$ cat src/rtl/rr_mux_nch_if.sv
// Handshake bundle for rr_mux_nch: N source channels in, one registered channel out.
// master drives the sources and the consumer's ready; slave is the mux itself.
interface rr_mux_nch_if #(
    parameter int W = 4,
    parameter int N = 4
);
    localparam int SELW = $clog2(N);

    logic [N*W-1:0]  in_data;
    logic [N-1:0]    in_valid;
    logic [N-1:0]    in_ready;
    logic            mode;
    logic [SELW-1:0] s;
    logic [W-1:0]    out_data;
    logic [SELW-1:0] out_src;
    logic            out_valid;
    logic            out_ready;

    modport master (
        output in_data,
        output in_valid,
        output mode,
        output s,
        output out_ready,
        input  in_ready,
        input  out_data,
        input  out_src,
        input  out_valid
    );

    modport slave (
        input  in_data,
        input  in_valid,
        input  mode,
        input  s,
        input  out_ready,
        output in_ready,
        output out_data,
        output out_src,
        output out_valid
    );
endinterface

$ cat src/rtl/rr_mux_nch.sv
// N-channel W-bit registered mux: round-robin arbitration (mode 0) or fixed select (mode 1).
// Latency: one cycle from input accept to out_valid; full throughput.
// Backpressure: while out_valid & ~out_ready the register holds and every in_ready is low.
module rr_mux_nch #(
    parameter int W = 4,
    parameter int N = 4
) (
    input  logic         clk,
    input  logic         rst_n,
    rr_mux_nch_if.slave  bus
);
    localparam int SELW = $clog2(N);
    localparam logic [N-1:0] ONE_N = {{(N-1){1'b0}}, 1'b1};

    logic [SELW-1:0] ptr;
    logic [W-1:0]    data_q;
    logic [SELW-1:0] src_q;
    logic            valid_q;

    logic            load;
    logic [N-1:0]    rr_hi;
    logic [N-1:0]    rr_pool;
    logic [N-1:0]    rr_grant;
    logic [N-1:0]    fix_grant;
    logic [N-1:0]    grant;
    logic [SELW-1:0] gidx;
    logic [W-1:0]    gdata;
    logic [SELW-1:0] ptr_nxt;

    assign load = ~valid_q | bus.out_ready;

    // Round-robin: lowest valid index at or above ptr, otherwise wrap to the lowest valid overall.
    assign rr_hi    = bus.in_valid & ({N{1'b1}} << ptr);
    assign rr_pool  = (|rr_hi) ? rr_hi : bus.in_valid;
    assign rr_grant = rr_pool & (~rr_pool + ONE_N);

    // An out-of-range select shifts the single bit off the top, giving no grant.
    assign fix_grant = (ONE_N << bus.s) & bus.in_valid;

    assign grant = bus.mode ? fix_grant : rr_grant;

    // rst_n gating keeps every in_ready low while reset is held.
    assign bus.in_ready = grant & {N{load & rst_n}};

    always_comb begin
        gidx  = '0;
        gdata = '0;
        for (int i = 0; i < N; i++) begin
            if (grant[i]) begin
                gidx  = SELW'(i);
                gdata = bus.in_data[i*W +: W];
            end
        end
    end

    assign ptr_nxt = (gidx == SELW'(N - 1)) ? '0 : gidx + SELW'(1);

    always_ff @(posedge clk or negedge rst_n) begin
        if (!rst_n) begin
            ptr     <= '0;
            data_q  <= '0;
            src_q   <= '0;
            valid_q <= 1'b0;
        end else if (load) begin
            if (|grant) begin
                data_q  <= gdata;
                src_q   <= gidx;
                valid_q <= 1'b1;
                if (!bus.mode) begin
                    ptr <= ptr_nxt;
                end
            end else begin
                valid_q <= 1'b0;
            end
        end
    end

    assign bus.out_data  = data_q;
    assign bus.out_src   = src_q;
    assign bus.out_valid = valid_q;

    a_ready_onehot: assert property (@(posedge clk) disable iff (!rst_n)
        $onehot0(bus.in_ready));

    a_stall_holds: assert property (@(posedge clk) disable iff (!rst_n)
        (valid_q && !bus.out_ready) |=> (valid_q && $stable(data_q) && $stable(src_q)));

    a_ready_needs_valid: assert property (@(posedge clk) disable iff (!rst_n)
        ((bus.in_ready & ~bus.in_valid) == '0));
endmodule

$ cat src/flat_wrapper.sv
// flat-port wrapper written by rule: the top's interface ports become plain ports
module rr_mux_nch_flat 
#(
    parameter int W = 4,
    parameter int N = 4
)
  (clk, rst_n, bus_in_data, bus_in_valid, bus_mode, bus_s, bus_out_ready, bus_in_ready, bus_out_data, bus_out_src, bus_out_valid);
  rr_mux_nch_if #(.W(W), .N(N)) bus_i ();
  input  logic clk;
  input  logic rst_n;
  input wire logic [$bits(bus_i.in_data)-1:0] bus_in_data;
  input wire logic [$bits(bus_i.in_valid)-1:0] bus_in_valid;
  input wire logic [$bits(bus_i.mode)-1:0] bus_mode;
  input wire logic [$bits(bus_i.s)-1:0] bus_s;
  input wire logic [$bits(bus_i.out_ready)-1:0] bus_out_ready;
  output wire logic [$bits(bus_i.in_ready)-1:0] bus_in_ready;
  output wire logic [$bits(bus_i.out_data)-1:0] bus_out_data;
  output wire logic [$bits(bus_i.out_src)-1:0] bus_out_src;
  output wire logic [$bits(bus_i.out_valid)-1:0] bus_out_valid;
  assign bus_i.in_data = bus_in_data;
  assign bus_i.in_valid = bus_in_valid;
  assign bus_i.mode = bus_mode;
  assign bus_i.s = bus_s;
  assign bus_i.out_ready = bus_out_ready;
  assign bus_in_ready = bus_i.in_ready;
  assign bus_out_data = bus_i.out_data;
  assign bus_out_src = bus_i.out_src;
  assign bus_out_valid = bus_i.out_valid;
  rr_mux_nch #(.W(W), .N(N)) u_core (.clk(clk), .rst_n(rst_n), .bus(bus_i));
endmodule
$ cat config.mk
export PLATFORM = ihp-sg13g2
export DESIGN_NAME = rr_mux_nch_flat
export DESIGN_NICKNAME = d
export VERILOG_FILES = /design/src/rtl/rr_mux_nch_if.sv /design/src/rtl/rr_mux_nch.sv /design/src/flat_wrapper.sv
export SDC_FILE = /design/constraint.sdc
export NUM_CORES = 1
export LEC_CHECK = 0
export ABC_CLOCK_PERIOD_IN_PS = 4200
export BUFFER_PORTS_ARGS = -buffer_cell sg13g2_buf_2
export CAP_MARGIN = 20
export CORE_AREA = 20 20 83 86
export CTS_CLUSTER_DIAMETER = 100
export DETAILED_ROUTE_END_ITERATION = 12
export DIE_AREA = 0 0 103 106
export PLACE_DENSITY = 0.86
export SKIP_LAST_GASP = 1
export SLEW_MARGIN = 20
export SYNTH_ARGS = -nofsm -noshare
export SYNTH_HDL_FRONTEND = slang
export SYNTH_SLANG_ARGS = --single-unit
$ cat constraint.sdc
create_clock -name clk -period 4.2 [get_ports clk]
set_clock_uncertainty 0.05 [all_clocks]
set_input_delay 1.26 -clock clk [delete_from_list [all_inputs] [get_ports clk]]
set_output_delay 1.26 -clock clk [all_outputs]
set_load 0.05 [all_outputs]
==> After elaboration in Yosys (flattened, before gate mapping) <==
Index checks and enable logic that the tools add are counted.
W data, S select, Z words.
{ "classes": {"add_sub_neg": 2, "eq_ne": 1, "shift": 2, "n_mux": 11, "bitwise_logic": 9, "reduce_logical": 4} }
{ "op_table": {"columns": ["operator", "count"], "rows": [
  ["$mux W4", 6],
  ["$and A4 B4 Y4", 4],
  ["$reduce_or A4 Y1", 2],
  ["$mux W2", 3],
  ["$add A4 B1 Y4 const B", 1],
  ["$not A4 Y4", 1],
  ["$shl A1 B2 Y4 const A", 1],
  ["$shl A4 B2 Y4 const A", 1],
  ["$reduce_and A3 Y1", 1],
  ["$add A2 B1 Y2 const B", 1],
  ["$eq A2 B2 Y1 const B", 1],
  ["$mux W1", 2],
  ["$not A1 Y1", 2],
  ["$reduce_and A2 Y1", 1],
  ["$and A1 B1 Y1", 1],
  ["$or A1 B1 Y1", 1]
]} }
{ "word_totals": {"register_bits": 9, "inputBits": 26, "output_inout_bits": 11} }

==> Logic depth before layout (Yosys ltp) <==
Gate-level depths: netlist (run 1).
{ "depth": {"ltp_word": 13, "mapped_depth": 7, "mapped_depth_nobuf": 5} }

==> Worst setup path before layout (run 1) <==
OpenSTA, ideal clock, no wires.
{ "synth_timing": {"kind": "input to output", "start": "input bus_in_valid[1]", "end": "output bus_in_ready[2]", "arrival_time_ps": 2145, "path_slack_ps": 745, "stages": 7, "path_buffers": 2, "path_cell_list": "buf_8 > nand2b_2 > a21o_1 > buf_1 > a21oi_2 > a22oi_1 > nor2_1"} }
{ "synth_via": {"elab_chain_len": 8} }
{ "synth_lines": {"columns": ["item", "line_no", "source"], "rows": [
  ["start: declaration", "flat_wrapper.sv:12", "input wire logic [$bits(bus_i.in_valid)-1:0] bus_in_valid;"],
  ["$and A4 B4 Y4", "rr_mux_nch.sv:33", "assign rr_hi = bus.in_valid & ({N{1'b1}} << ptr);"],
  ["$reduce_or A4 Y1", "rr_mux_nch.sv:34", "assign rr_pool = (|rr_hi) ? rr_hi : bus.in_valid;"],
  ["$mux W4 (*)", "rr_mux_nch.sv:34", null],
  ["$not A4 Y4", "rr_mux_nch.sv:35", "assign rr_grant = rr_pool & (~rr_pool + ONE_N);"],
  ["$add A4 B1 Y4", "rr_mux_nch.sv:35", null],
  ["$and A4 B4 Y4 (*)", "rr_mux_nch.sv:35", null],
  ["$mux W4 (*)", "rr_mux_nch.sv:40", "assign grant = bus.mode ? fix_grant : rr_grant;"],
  ["$and A4 B4 Y4 (*)", "rr_mux_nch.sv:43", "assign bus.in_ready = grant & {N{load & rst_n}};"],
  ["end: declaration", "flat_wrapper.sv:16", "output wire logic [$bits(bus_i.in_ready)-1:0] bus_in_ready;"]
]} }
Mark *: on every way between the ends. The rest lies on a longest branch, timed or not.

==> Worst setup path after layout (run 1) <==
{ "layout_timing": {"start": "input bus_in_valid[2]", "end": "output bus_in_ready[0]"} }
{ "layout_via": {"elab_chain_len": 8} }
{ "layout_lines": {"columns": ["item", "line_no"], "rows": [
  ["$and A4 B4 Y4 (*)", "rr_mux_nch.sv:33"],
  ["$reduce_or A4 Y1 (*)", "rr_mux_nch.sv:34"],
  ["$mux W4 (*)", "rr_mux_nch.sv:34"],
  ["$not A4 Y4", "rr_mux_nch.sv:35"],
  ["$add A4 B1 Y4", "rr_mux_nch.sv:35"],
  ["$and A4 B4 Y4 (*)", "rr_mux_nch.sv:35"],
  ["$mux W4 (*)", "rr_mux_nch.sv:40"],
  ["$and A4 B4 Y4 (*)", "rr_mux_nch.sv:43"]
]} }
Marked as above.

==> results of run 1 <==
worst min-delay path, stage by stage, from the launching register on:
cell and delay, ns:
sg13g2_dfrbpq_1 0.19, sg13g2_a21oi_1 0.04, sg13g2_a21oi_1 0.03
cell type report:
class	instances	area share [%]
clock buffer	3	1.21
multi-input combinational	131	58.6
clock inverter	1	0.243
timing repair buffer	46	17.8
sequential	9	19.7
inverter	10	2.43
registers in the layout (all words and copies together) (netlist names):
register / flops
u_core.bus.out_data: 4
u_core.ptr: 2
u_core.bus.out_valid: 1
u_core.bus.out_src: 2
metrics by stage:
stage                     std cells  setup WS [ns]
after floorplan                 161          0.745
after global placement          196          0.698
after detailed placement        196          0.685
after CTS                       200          0.682
after global routing            200          0.577
final                           200          0.678
power by group:
part	internal (mW)	total [mW]	switching [mW]
sequential	0.145	0.156	0.0110
combinational	0.0620	0.177	0.115
clock	0.0148	0.0311	0.0162
total	0.222	0.364	0.142
worst max path at each step:
stage                      end  slack, ns            start  depth (start not counted)
5_1_grt        bus_in_ready[0]       0.58  bus_in_valid[2]                          6
4_1_cts        bus_in_ready[0]       0.68  bus_in_valid[2]                          6
3_5_place_dp   bus_in_ready[0]       0.69  bus_in_valid[2]                          6
3_3_place_gp   bus_in_ready[0]       0.70  bus_in_valid[2]                          6
6_report       bus_in_ready[0]       0.68  bus_in_valid[2]                          6
2_1_floorplan  bus_in_ready[2]       0.74  bus_in_valid[1]                          7
kinds of logic (layout without fill, tap and decap cells):
| group | Yosys count | in the layout | synth area share, % |
|---|---|---|---|
| multiplexers | 3 | 3 | 3.75 |
| flip-flops | 9 | 9 | 22.3 |
| AND/OR/NAND/NOR | 79 | 79 | 36.8 |
| AO/OA/AOI/OAI | 48 | 48 | 25.0 |
| XOR/XNOR | 1 | 1 | 0.733 |
| buffers and inverters | 21 | 60 | 11.4 |
synth_stat cells:
master            n
sg13g2_a21o_1     6
sg13g2_a21oi_1   24
sg13g2_a21oi_2    1
sg13g2_a221oi_1   5
sg13g2_a22oi_1    3
sg13g2_and2_1     8
sg13g2_and3_1     2
sg13g2_and4_1     2
sg13g2_buf_1      4
sg13g2_buf_16     1
sg13g2_buf_2      3
sg13g2_buf_8      3
sg13g2_dfrbpq_1   9
sg13g2_inv_1     10
sg13g2_mux2_1     2
sg13g2_mux4_1     1
sg13g2_nand2_1   13
sg13g2_nand2b_1   5
sg13g2_nand2b_2   1
sg13g2_nand3_1   12
sg13g2_nand3b_1   1
sg13g2_nand4_1    7
sg13g2_nor2_1     9
sg13g2_nor2b_1    8
sg13g2_nor2b_2    1
sg13g2_nor3_1     5
sg13g2_nor4_1     5
sg13g2_o21ai_1    9
sg13g2_xnor2_1    1
per-layer routing:
| layer | up-vias | part of all wire [%] | GRT usage (%) |
|---|---|---|---|
| Metal3 | 85 | 40 | 8.92 |
| Metal1 | 665 | - | - |
| Metal2 | 609 | 53 | 19.6 |
| Metal4 | 0 | 7.2 | 0.0920 |
| Metal5 | - | 0 | 0 |
==> Flow_metrics.wiki, run 1 <==
{| class="wikitable"
! Metric !! Value
|-
| Post-layout minimum cycle time || 3.52 ns
|-
| Total congestion overflow after global routing || 0
|-
| Violation count after the first detailed-route iteration || about 160
|-
| Post-CTS Hold Buffers || 0
|-
| Root Buffer Master || sg13g2_buf_2
|-
| GP Congestion || between 0.5 and 0.6
|-
| I/O pin count || 37
|-
| Number of max-fanout violations in the final report || 0
|-
| Area added between synthesis and finish || 13.1%
|-
| Startpoint of the lowest-slack register-to-register path || u_core.ptr[1]$_DFFE_PN0P_
|-
| Die Outline Area || approximately 11000 um^2
|-
| Worst path required time || 2.89 ns
|-
| Setup repair after global routing missed its margin || no
|-
| Post-cts resize count || 0
|-
| Worst-Margin Slew || between 0.3 and 0.4 ns
|-
| Wire length after detailed routing || 5030 um
|-
| Overall track demand over capacity in global routing || between 6 and 7%
|-
| Maximum clock frequency || between 0.2 and 0.3 GHz
|-
| Run status || completed
|-
| Metal3 WL || a little over 2000 um
|-
| Post-detailed-route wirelength per cell || 25.2 um
|-
| Worst min-delay path startpoint || u_core.bus.out_src[0]$_DFFE_PN0P_
|-
| R2r endpoint || u_core.ptr[1]$_DFFE_PN0P_
|-
| Number of global-route vias before repair || 1291
|-
| Top area cells in the synthesized netlist || sg13g2_dfrbpq_1, sg13g2_a21oi_1, sg13g2_nand3_1, sg13g2_nand2_1, sg13g2_o21ai_1
|-
| Fraction of layout instances using a drive strength above 1 || roughly a fifth
|-
| Cell with the most instances on the worst path || sg13g2_buf_2
|-
| Most common cell after layout, fill and taps aside || sg13g2_buf_2
|-
| Leakage || roughly 110 nW
|-
| DRC violation count after routing || 0
|-
| Top-area cell type share of the netlist area || 22.3%
|-
| Routed length on Metal4 || around 360 um
|-
| Post-Syn Area || approximately 2000 um^2
|-
| Maximum level of the CTS H-tree || 1
|-
| Final setup viols || 0
|-
| Cells on worst reg2reg path || 6
|-
| Post-DP HPWL || roughly 4300 um
|-
| Number of storage elements in the synthesis netlist || 9
|-
| Area after detailed placement || 2210 um^2
|-
| Diode count || 0
|-
| # Taps || 0
|-
| Total area of multi-input combinational cells || around 1300 um^2
|-
| Type of destination of the critical path || output pin
|-
| Core area || around 3800 um^2
|-
| Nets || roughly 230
|-
| Commonest non-fill, non-tap cells in the layout || sg13g2_buf_2, sg13g2_a21oi_1, sg13g2_nand2_1, sg13g2_nand3_1, sg13g2_inv_1
|-
| Yosys Warn Count || 1
|-
| Biggest area consumer among synthesized cells || sg13g2_dfrbpq_1
|-
| Number of buffers added on ports || 36
|-
| Num CTS Buffers || 3
|-
| Portion of the post-synthesis area used by sequential elements || 22.3%
|-
| Max stage delay on crit path || ~0.35 ns
|-
| Critical setup path kind || input port to output pin
|-
| Sink Count || 9
|-
| Maximum fanout encountered on the critical timing path || 6
|-
| Number of buffers inserted to repair setup after CTS || 0
|-
| Max_cap viols || 0
|-
| Tightest Hold Check Type || register to register
|-
| Share of the core filled with cells || 59.4%
|-
| Category of the worst setup path launch point || input port
|-
| Wire length of the first global-routing pass || 8320 um
|-
| Width of the chip || between 100 and 150 um
|-
| Worst path buffer plus inverter count || 2
|-
| Worst reg2reg setup slack || 2.69 ns
|-
| Cell area power density || 162 nW/um^2
|-
| Cell count after synthesis || roughly 160
|-
| Hold Path Cell Cnt || 2
|-
| Total of fill cells in the finished design || 229
|-
| Hold Slack || ~0.24 ns
|-
| CTS tree || built
|-
| Total chip power || between 300 and 400 uW
|-
| Site Rows || 16
|-
| Mapped Nets || approximately 190
|-
| Critical path's top delay family || compound AO/OA/AOI/OAI gates
|-
| Starting density of the core || between 50% and 60%
|-
| Via-per-instance ratio || 6.80
|-
| Data arrival time of the critical path || 2.21 ns
|-
| Relative slew margins || between 80 and 90%
|-
| Metal2 layer wirelength in the final routing || between 2000 and 3000 um
|-
| Setup tns final || 0 ns
|-
| Insertion delay of the later-clocked pin in the worst-skew pair || about 0.15 ns
|-
| Share of the clock period used by the worst path after layout || approximately 84%
|-
| Die Height || between 100 and 150 um
|-
| Critical-path cell list || buf_2 > nor2_1 > a221oi_1 > a21oi_1 > nor2b_1 > buf_2
|-
| Crit path max-delay cell type || sg13g2_a221oi_1
|-
| Cell variety after synth || 29
|-
| Routed Antenna Nets || 0
|-
| Number of antenna violations at the first check in global routing || 0
|-
| CTS max path bufs || 2
|-
| Largest net degree at the start of global routing || 9
|-
| Total iterations of the first detailed-routing run || 4
|-
| Register area || approximately 440 um^2
|-
| CTS clk-pin slew, worst paths || 0.05 ns
|-
| Peak supply drop || between 1 and 1.5 mV
|-
| Cell area after layout || roughly 2200 um^2
|-
| Worst Hold Path EP || u_core.bus.out_src[0]$_DFFE_PN0P_
|-
| Mean area per synthesized cell || between 10 and 15 um^2
|-
| Total via count in the routed design || around 1400
|-
| Hold Violations, Final || 0
|-
| Final slew viol count || 0
|}
No activity file was read; power rests on OpenSTA's default activity.
==> run 2: changes to the inputs <==
Settings changed: ABC_CLOCK_PERIOD_IN_PS 4200 to 3000, CORE_AREA 20 20 83 86 to default, CORE_MARGIN from default to 20, CORE_UTILIZATION from default to 49, DIE_AREA 0 0 103 106 to default, PLACE_DENSITY 0.86 to 0.87.
Clock period 4.2 ns to 3 ns, I/O delays scaled along.
==> run 2 against run 1 <==
Final cell count is 1.5% higher. Worst setup slack worse by 0.44 ns. Clock power is 42% higher. Die area is 1.7% lower. Worst hold slack worse by 0.0031 ns. Cell area is 1.1% higher. Wire length is 3.4% lower. Power is 41% higher. Critical path depth is 2 higher. Via count is 2.4% lower. Non-clock buffer count is 3 higher. Sequential power is 40% higher. Critical path type unchanged. Critical endpoint is now bus_in_ready[3].
==> Flow_metrics.wiki, run 2 (same netlist as run 1, synthesis figures left out) <==
{| class="wikitable"
! Metric !! Value
|-
| Category of the worst setup path launch point || input port
|-
| GP Congestion || about 0.55
|-
| Die Outline Area || between 10000 and 15000 um^2
|-
| Startpoint of the lowest-slack register-to-register path || u_core.ptr[1]$_DFFE_PN0P_
|-
| Type of destination of the critical path || output pin
|-
| Critical-path cell list || buf_2 > buf_1 > nor2b_1 > o21ai_1 > nor2_1 > nor2_1 > nor2_1 > buf_2
|-
| Total congestion overflow after global routing || 0
|-
| Peak supply drop || between 2 and 3 mV
|-
| Most common cell after layout, fill and taps aside || sg13g2_buf_2
|-
| # Taps || 0
|-
| Startpoint of the worst setup timing path || bus_in_valid[3]
|-
| Hold Violations, Final || 0
|-
| Flip-flop count of the largest register, all copies and words added || 4
|-
| Largest net degree at the start of global routing || 9
|-
| Setup repair after global routing missed its margin || no
|-
| Number of max-fanout violations in the final report || 0
|-
| Number of antenna violations at the first check in global routing || 0
|-
| CTS max path bufs || 2
|-
| Area added between synthesis and finish || 14.3%
|-
| I/O pin count || 37
|-
| Number of global-route vias before repair || between 1000 and 1500
|-
| Maximum fanout encountered on the critical timing path || 7
|-
| Insertion delay of the later-clocked pin in the worst-skew pair || approximately 0.15 ns
|-
| Worst path buffer plus inverter count || 3
|-
| Num CTS Buffers || 3
|-
| Post-detailed-route wirelength per cell || between 20 and 25 um
|-
| Max_cap viols || 0
|-
| Post-CTS Hold Buffers || 0
|-
| Nets || 230
|-
| Cell area power density || between 200 and 250 nW/um^2
|-
| CTS tree || built
|-
| Total via count in the routed design || ~1300
|-
| CTS clk-pin slew, worst paths || approximately 0.05 ns
|-
| Post-layout minimum cycle time || approximately 2.8 ns
|-
| Width of the chip || roughly 100 um
|-
| Crit path max-delay cell type || sg13g2_o21ai_1
|-
| Die Height || between 100 and 150 um
|-
| Wire length of the first global-routing pass || a little under 8000 um
|-
| Root Buffer Master || sg13g2_buf_2
|-
| Metal3 WL || roughly 2200 um
|-
| Number of buffers added on ports || 36
|-
| Placed cells || around 200
|-
| Setup tns final || 0 ns
|-
| Total iterations of the first detailed-routing run || 4
|-
| Max stage delay on crit path || 0.16 ns
|-
| Worst path required time || between 2 and 2.5 ns
|-
| Critical setup path kind || input port to output pin
|-
| Relative slew margins || about 87%
|-
| Cell with the most instances on the worst path || sg13g2_nor2_1
|-
| Post-DP HPWL || roughly 4200 um
|-
| Routed length on Metal4 || 267 um
|-
| Via-per-instance ratio || approximately 6.5
|-
| Number of buffers inserted to repair setup after CTS || 0
|-
| Fraction of layout instances using a drive strength above 1 || 21.2%
|-
| Post-cts resize count || 0
|-
| Final slew viol count || 0
|-
| Core area || around 3800 um^2
|-
| Run status || completed
|-
| Final setup viols || 0
|-
| Overall track demand over capacity in global routing || 6.37%
|-
| Routed Antenna Nets || 0
|-
| Site Rows || 16
|-
| Metal2 layer wirelength in the final routing || about 2400 um
|-
| Diode count || 0
|-
| Worst min-delay path startpoint || u_core.bus.out_data[1]$_DFFE_PN0P_
|-
| Leakage || approximately 110 nW
|-
| Wire length after detailed routing || between 4000 and 5000 um
|-
| Violation count after the first detailed-route iteration || 132
|-
| Maximum clock frequency || 0.362 GHz
|-
| Number of cells in the finished layout apart from fillers || just over 200
|-
| Starting density of the core || roughly half
|-
| Share of the clock period used by the worst path after layout || slightly above 90%
|-
| Data arrival time of the critical path || about 1.8 ns
|-
| Worst reg2reg setup slack || around 1.6 ns
|-
| Maximum level of the CTS H-tree || 1
|-
| Worst-Margin Slew || roughly 0.33 ns
|-
| Critical path's top delay family || simple AND/OR/NAND/NOR gates
|-
| Tightest Hold Check Type || register to register
|-
| DRC violation count after routing || 0
|-
| Sink Count || 9
|-
| Commonest non-fill, non-tap cells in the layout || sg13g2_buf_2, sg13g2_a21oi_1, sg13g2_nand2_1, sg13g2_nand3_1, sg13g2_buf_1
|}
[run 2: cell count changes in the layout (fill, tap and decap cells not counted)]
| cell | delta |
|---|---|
| sg13g2_buf_1 | +2 |
| sg13g2_buf_2 | +1 |
[run 2: layout make-up]
type,count,area (um^2)
fillers,226,1570
flip-flops and latches,9,441
clock buffers,3,27.2
clock inverters,1,5.44
inverters,10,54.4
repair buffers,49,423
multi-input cells,131,1310
[run 2: power by group]
| part | total [mW] | switching, mW | internal [mW] |
|---|---|---|---|
| Sequential | 0.219 | 0.0158 | 0.203 |
| Combinational | 0.249 | 0.159 | 0.0894 |
| Clock | 0.0441 | 0.0233 | 0.0208 |
| Total | 0.512 | 0.198 | 0.313 |
[run 2: worst register-to-register path: cells and delay by family (launching register included)]
| kind | cells | stage delay, ns |
|---|---|---|
| compound gates | 2 | 0.33 |
| buf+inv | 2 | 0.30 |
| flops | 1 | 0.24 |
| mux | 1 | 0.19 |
| simple gates | 2 | 0.19 |
[run 2: per-stage QoR]
step | hold slack [ns] | instance area [um^2] | utilization, % | power [mW] | worst slack (ns)
floorplan | 0.335 | 1980 | - | 0.429 | 0.265
global placement | 0.227 | 2230 | 58.2 | 0.458 | 0.316
detailed placement | 0.227 | 2230 | 58.2 | 0.465 | 0.264
CTS | 0.242 | 2260 | 59.1 | 0.509 | 0.263
global route | 0.258 | 2260 | 59.1 | 0.541 | 0.164
finish | 0.238 | 2260 | 59.1 | 0.512 | 0.234
[run 2: worst paths after layout]
kind | to | cells after the start
setup / recovery | bus_in_ready[3] | 8
hold / removal | u_core.bus.out_data[1]$_DFFE_PN0P_ | 2
setup reg to reg | u_core.ptr[1]$_DFFE_PN0P_ | 7
hold reg to reg | u_core.bus.out_data[1]$_DFFE_PN0P_ | 2
max in group asynchronous | u_core.bus.out_src[0]$_DFFE_PN0P_ | 2
min in group asynchronous | u_core.bus.out_data[1]$_DFFE_PN0P_ | 1
[run 2: layer usage]
layer / share of wire (%) / global-route usage (%)
Metal2: 50 / 16.6
Metal3: 44 / 9.43
Metal4: 5.5 / 0.504
Metal5: 0 / 0
==> run 3: changes to the inputs <==
Settings changed: GPL_TIMING_DRIVEN from default to 0.
==> run 3 against run 2 <==
Sequential share of layout area is 1.3 points lower. Count of clock-buffer cells in the layout stayed put. First-iteration DRC count is 22% higher. Combinational power is 20% higher. Critical path type unchanged. Cell area is 7.1% higher. Wire length is 2.9% higher. Highest routed layer unchanged. Via count is 0.98% lower.
==> Flow_metrics.wiki, run 3 (same netlist as run 1, synthesis figures left out) <==
{| class="wikitable"
! Metric !! Value
|-
| Run status || completed
|-
| Data arrival time of the critical path || approximately 2.0 ns
|-
| Final slew viol count || 0
|-
| Violation count after the first detailed-route iteration || ~160
|-
| Setup repair after global routing missed its margin || yes
|-
| Startpoint of the worst setup timing path || bus_in_valid[1]
|-
| CTS tree || built
|-
| Relative slew margins || between 80% and 90%
|-
| CTS clk-pin slew, worst paths || approximately 0.050 ns
|-
| Category of the worst setup path launch point || input port
|-
| Fraction of layout instances using a drive strength above 1 || a little under a quarter
|-
| Number of cells in the finished layout apart from fillers || about 210
|-
| Post-layout minimum cycle time || ~2.9 ns
|-
| Core area || 3830 um^2
|-
| Total via count in the routed design || about 1300
|-
| Total of fill cells in the finished design || 217
|-
| Commonest non-fill, non-tap cells in the layout || sg13g2_buf_2, sg13g2_a21oi_1, sg13g2_buf_1, sg13g2_nand2_1, sg13g2_nand3_1
|-
| Worst path required time || around 2 ns
|-
| Width of the chip || about 100 um
|-
| Number of max-fanout violations in the final report || 0
|-
| Root Buffer Master || sg13g2_buf_2
|-
| Nets || 240
|-
| Routed Antenna Nets || 0
|-
| Largest net degree at the start of global routing || 9
|-
| Total congestion overflow after global routing || 0
|-
| Wire length of the first global-routing pass || between 7000 and 8000 um
|-
| CTS max path bufs || 2
|-
| Die Outline Area || about 11000 um^2
|-
| Pre-CTS setup slack || between 0.05 and 0.06 ns
|-
| GP Congestion || roughly 0.55
|-
| Die Height || approximately 100 um
|-
| Cell area power density || around 230 nW/um^2
|-
| Share of the clock period used by the worst path after layout || 96.8%
|-
| Final setup viols || 0
|-
| Leakage || 102 nW
|-
| Overall track demand over capacity in global routing || 6.52%
|-
| Total iterations of the first detailed-routing run || 4
|-
| Placed cells || between 200 and 250
|-
| Number of antenna violations at the first check in global routing || 0
|-
| DRC violation count after routing || 0
|-
| Most common cell after layout, fill and taps aside || sg13g2_buf_2
|-
| Sink Count || 9
|-
| Post-DP HPWL || about 4200 um
|-
| Maximum clock frequency || 0.344 GHz
|-
| Area added between synthesis and finish || 22.4%
|-
| Number of global-route vias before repair || around 1300
|-
| Wire length after detailed routing || about 5000 um
|-
| Peak supply drop || 0.878 mV
|-
| Site Rows || 16
|-
| Hold Violations, Final || 0
|-
| # Taps || 0
|-
| Post-detailed-route wirelength per cell || roughly 23 um
|-
| Insertion delay of the later-clocked pin in the worst-skew pair || roughly 0.15 ns
|-
| Number of buffers added on ports || 33
|-
| Num CTS Buffers || 3
|-
| Worst min-delay path startpoint || u_core.bus.out_data[3]$_DFFE_PN0P_
|-
| Diode count || 0
|-
| Flip-flop count of the largest register, all copies and words added || 4
|-
| Starting density of the core || approximately 52%
|-
| Tightest Hold Check Type || register to register
|-
| Setup ws final || around 0.095 ns
|-
| Type of destination of the critical path || output pin
|-
| Max_cap viols || 0
|-
| Maximum fanout encountered on the critical timing path || 8
|-
| Via-per-instance ratio || between 6 and 7
|-
| Startpoint of the lowest-slack register-to-register path || u_core.ptr[0]$_DFFE_PN0P_
|-
| I/O pin count || 37
|-
| Worst-Margin Slew || around 0.33 ns
|-
| Maximum level of the CTS H-tree || 1
|-
| Critical setup path kind || input port to output pin
|}
-- run 3: final timing paths --
path / endpoint / slack (ns) / cells after the start
worst max-delay path: bus_in_ready[1] / 0.09 / 9
worst min-delay path: u_core.bus.out_data[3]$_DFFE_PN0P_ / 0.24 / 2
worst max register to register: u_core.bus.out_data[1]$_DFFE_PN0P_ / 1.52 / 9
worst min register to register: u_core.bus.out_data[3]$_DFFE_PN0P_ / 0.24 / 2
max in group asynchronous: u_core.ptr[1]$_DFFE_PN0P_ / 1.76 / 2
min in group asynchronous: u_core.bus.out_src[0]$_DFFE_PN0P_ / 0.87 / 1
-- run 3: critical path, cell delays in order --
cell and delay, ns:
sg13g2_buf_8 0.05, sg13g2_buf_1 0.16, sg13g2_nand2b_2 0.08, sg13g2_a21o_1 0.12, sg13g2_buf_1 0.16, sg13g2_a21oi_2 0.15
sg13g2_nand2_1 0.09, sg13g2_a21oi_1 0.08, sg13g2_buf_2 0.17
-- run 3: area by class of cell --
| cell class | count | area [um^2] | area share (%) |
|---|---|---|---|
| buffer | 11 | 172 | 7.11 |
| clock buffer | 3 | 27.2 | 1.12 |
| clock inverter | 1 | 5.44 | 0.224 |
| inverter | 10 | 54.4 | 2.24 |
| multi-input combinational | 131 | 1310 | 54.2 |
| sequential | 9 | 441 | 18.2 |
| timing repair buffer | 48 | 412 | 17.0 |
-- run 3: power breakdown --
group	total (mW)	switching (mW)	internal [mW]
logic	0.300	0.170	0.131
registers	0.219	0.0157	0.203
clock network	0.0445	0.0236	0.0208
total	0.563	0.209	0.354
-- run 3: timing repair --
action / in CTS / in global routing
setup endpoints to repair: 0 / 2
setup buffers: 0 / 5
hold buffers: 0 / 0
resized for setup: 0 / 1
-- run 3: stage by stage --
step | setup TNS (ns) | power, mW | area [um^2] | util (%) | hold WS (ns)
2_1_floorplan | 0 | 0.429 | 1980 | - | 0.335
3_3_place_gp | 0 | 0.492 | 2280 | 59.5 | 0.227
3_5_place_dp | 0 | 0.505 | 2350 | 61.4 | 0.227
4_1_cts | 0 | 0.550 | 2390 | 62.3 | 0.244
5_1_grt | -0.0105 | 0.595 | 2430 | 63.3 | 0.264
6_report | 0 | 0.563 | 2430 | 63.3 | 0.242
-- run 3: routing by layer --
layer	vias up	share of wire (%)	wire length (um)	track usage, %
Metal5	-	0	0	0
Metal1	692	-	-	-
Metal3	33	44	2200	9.90
Metal2	588	52	2600	16.5
Metal4	0	4.0	201	0.687
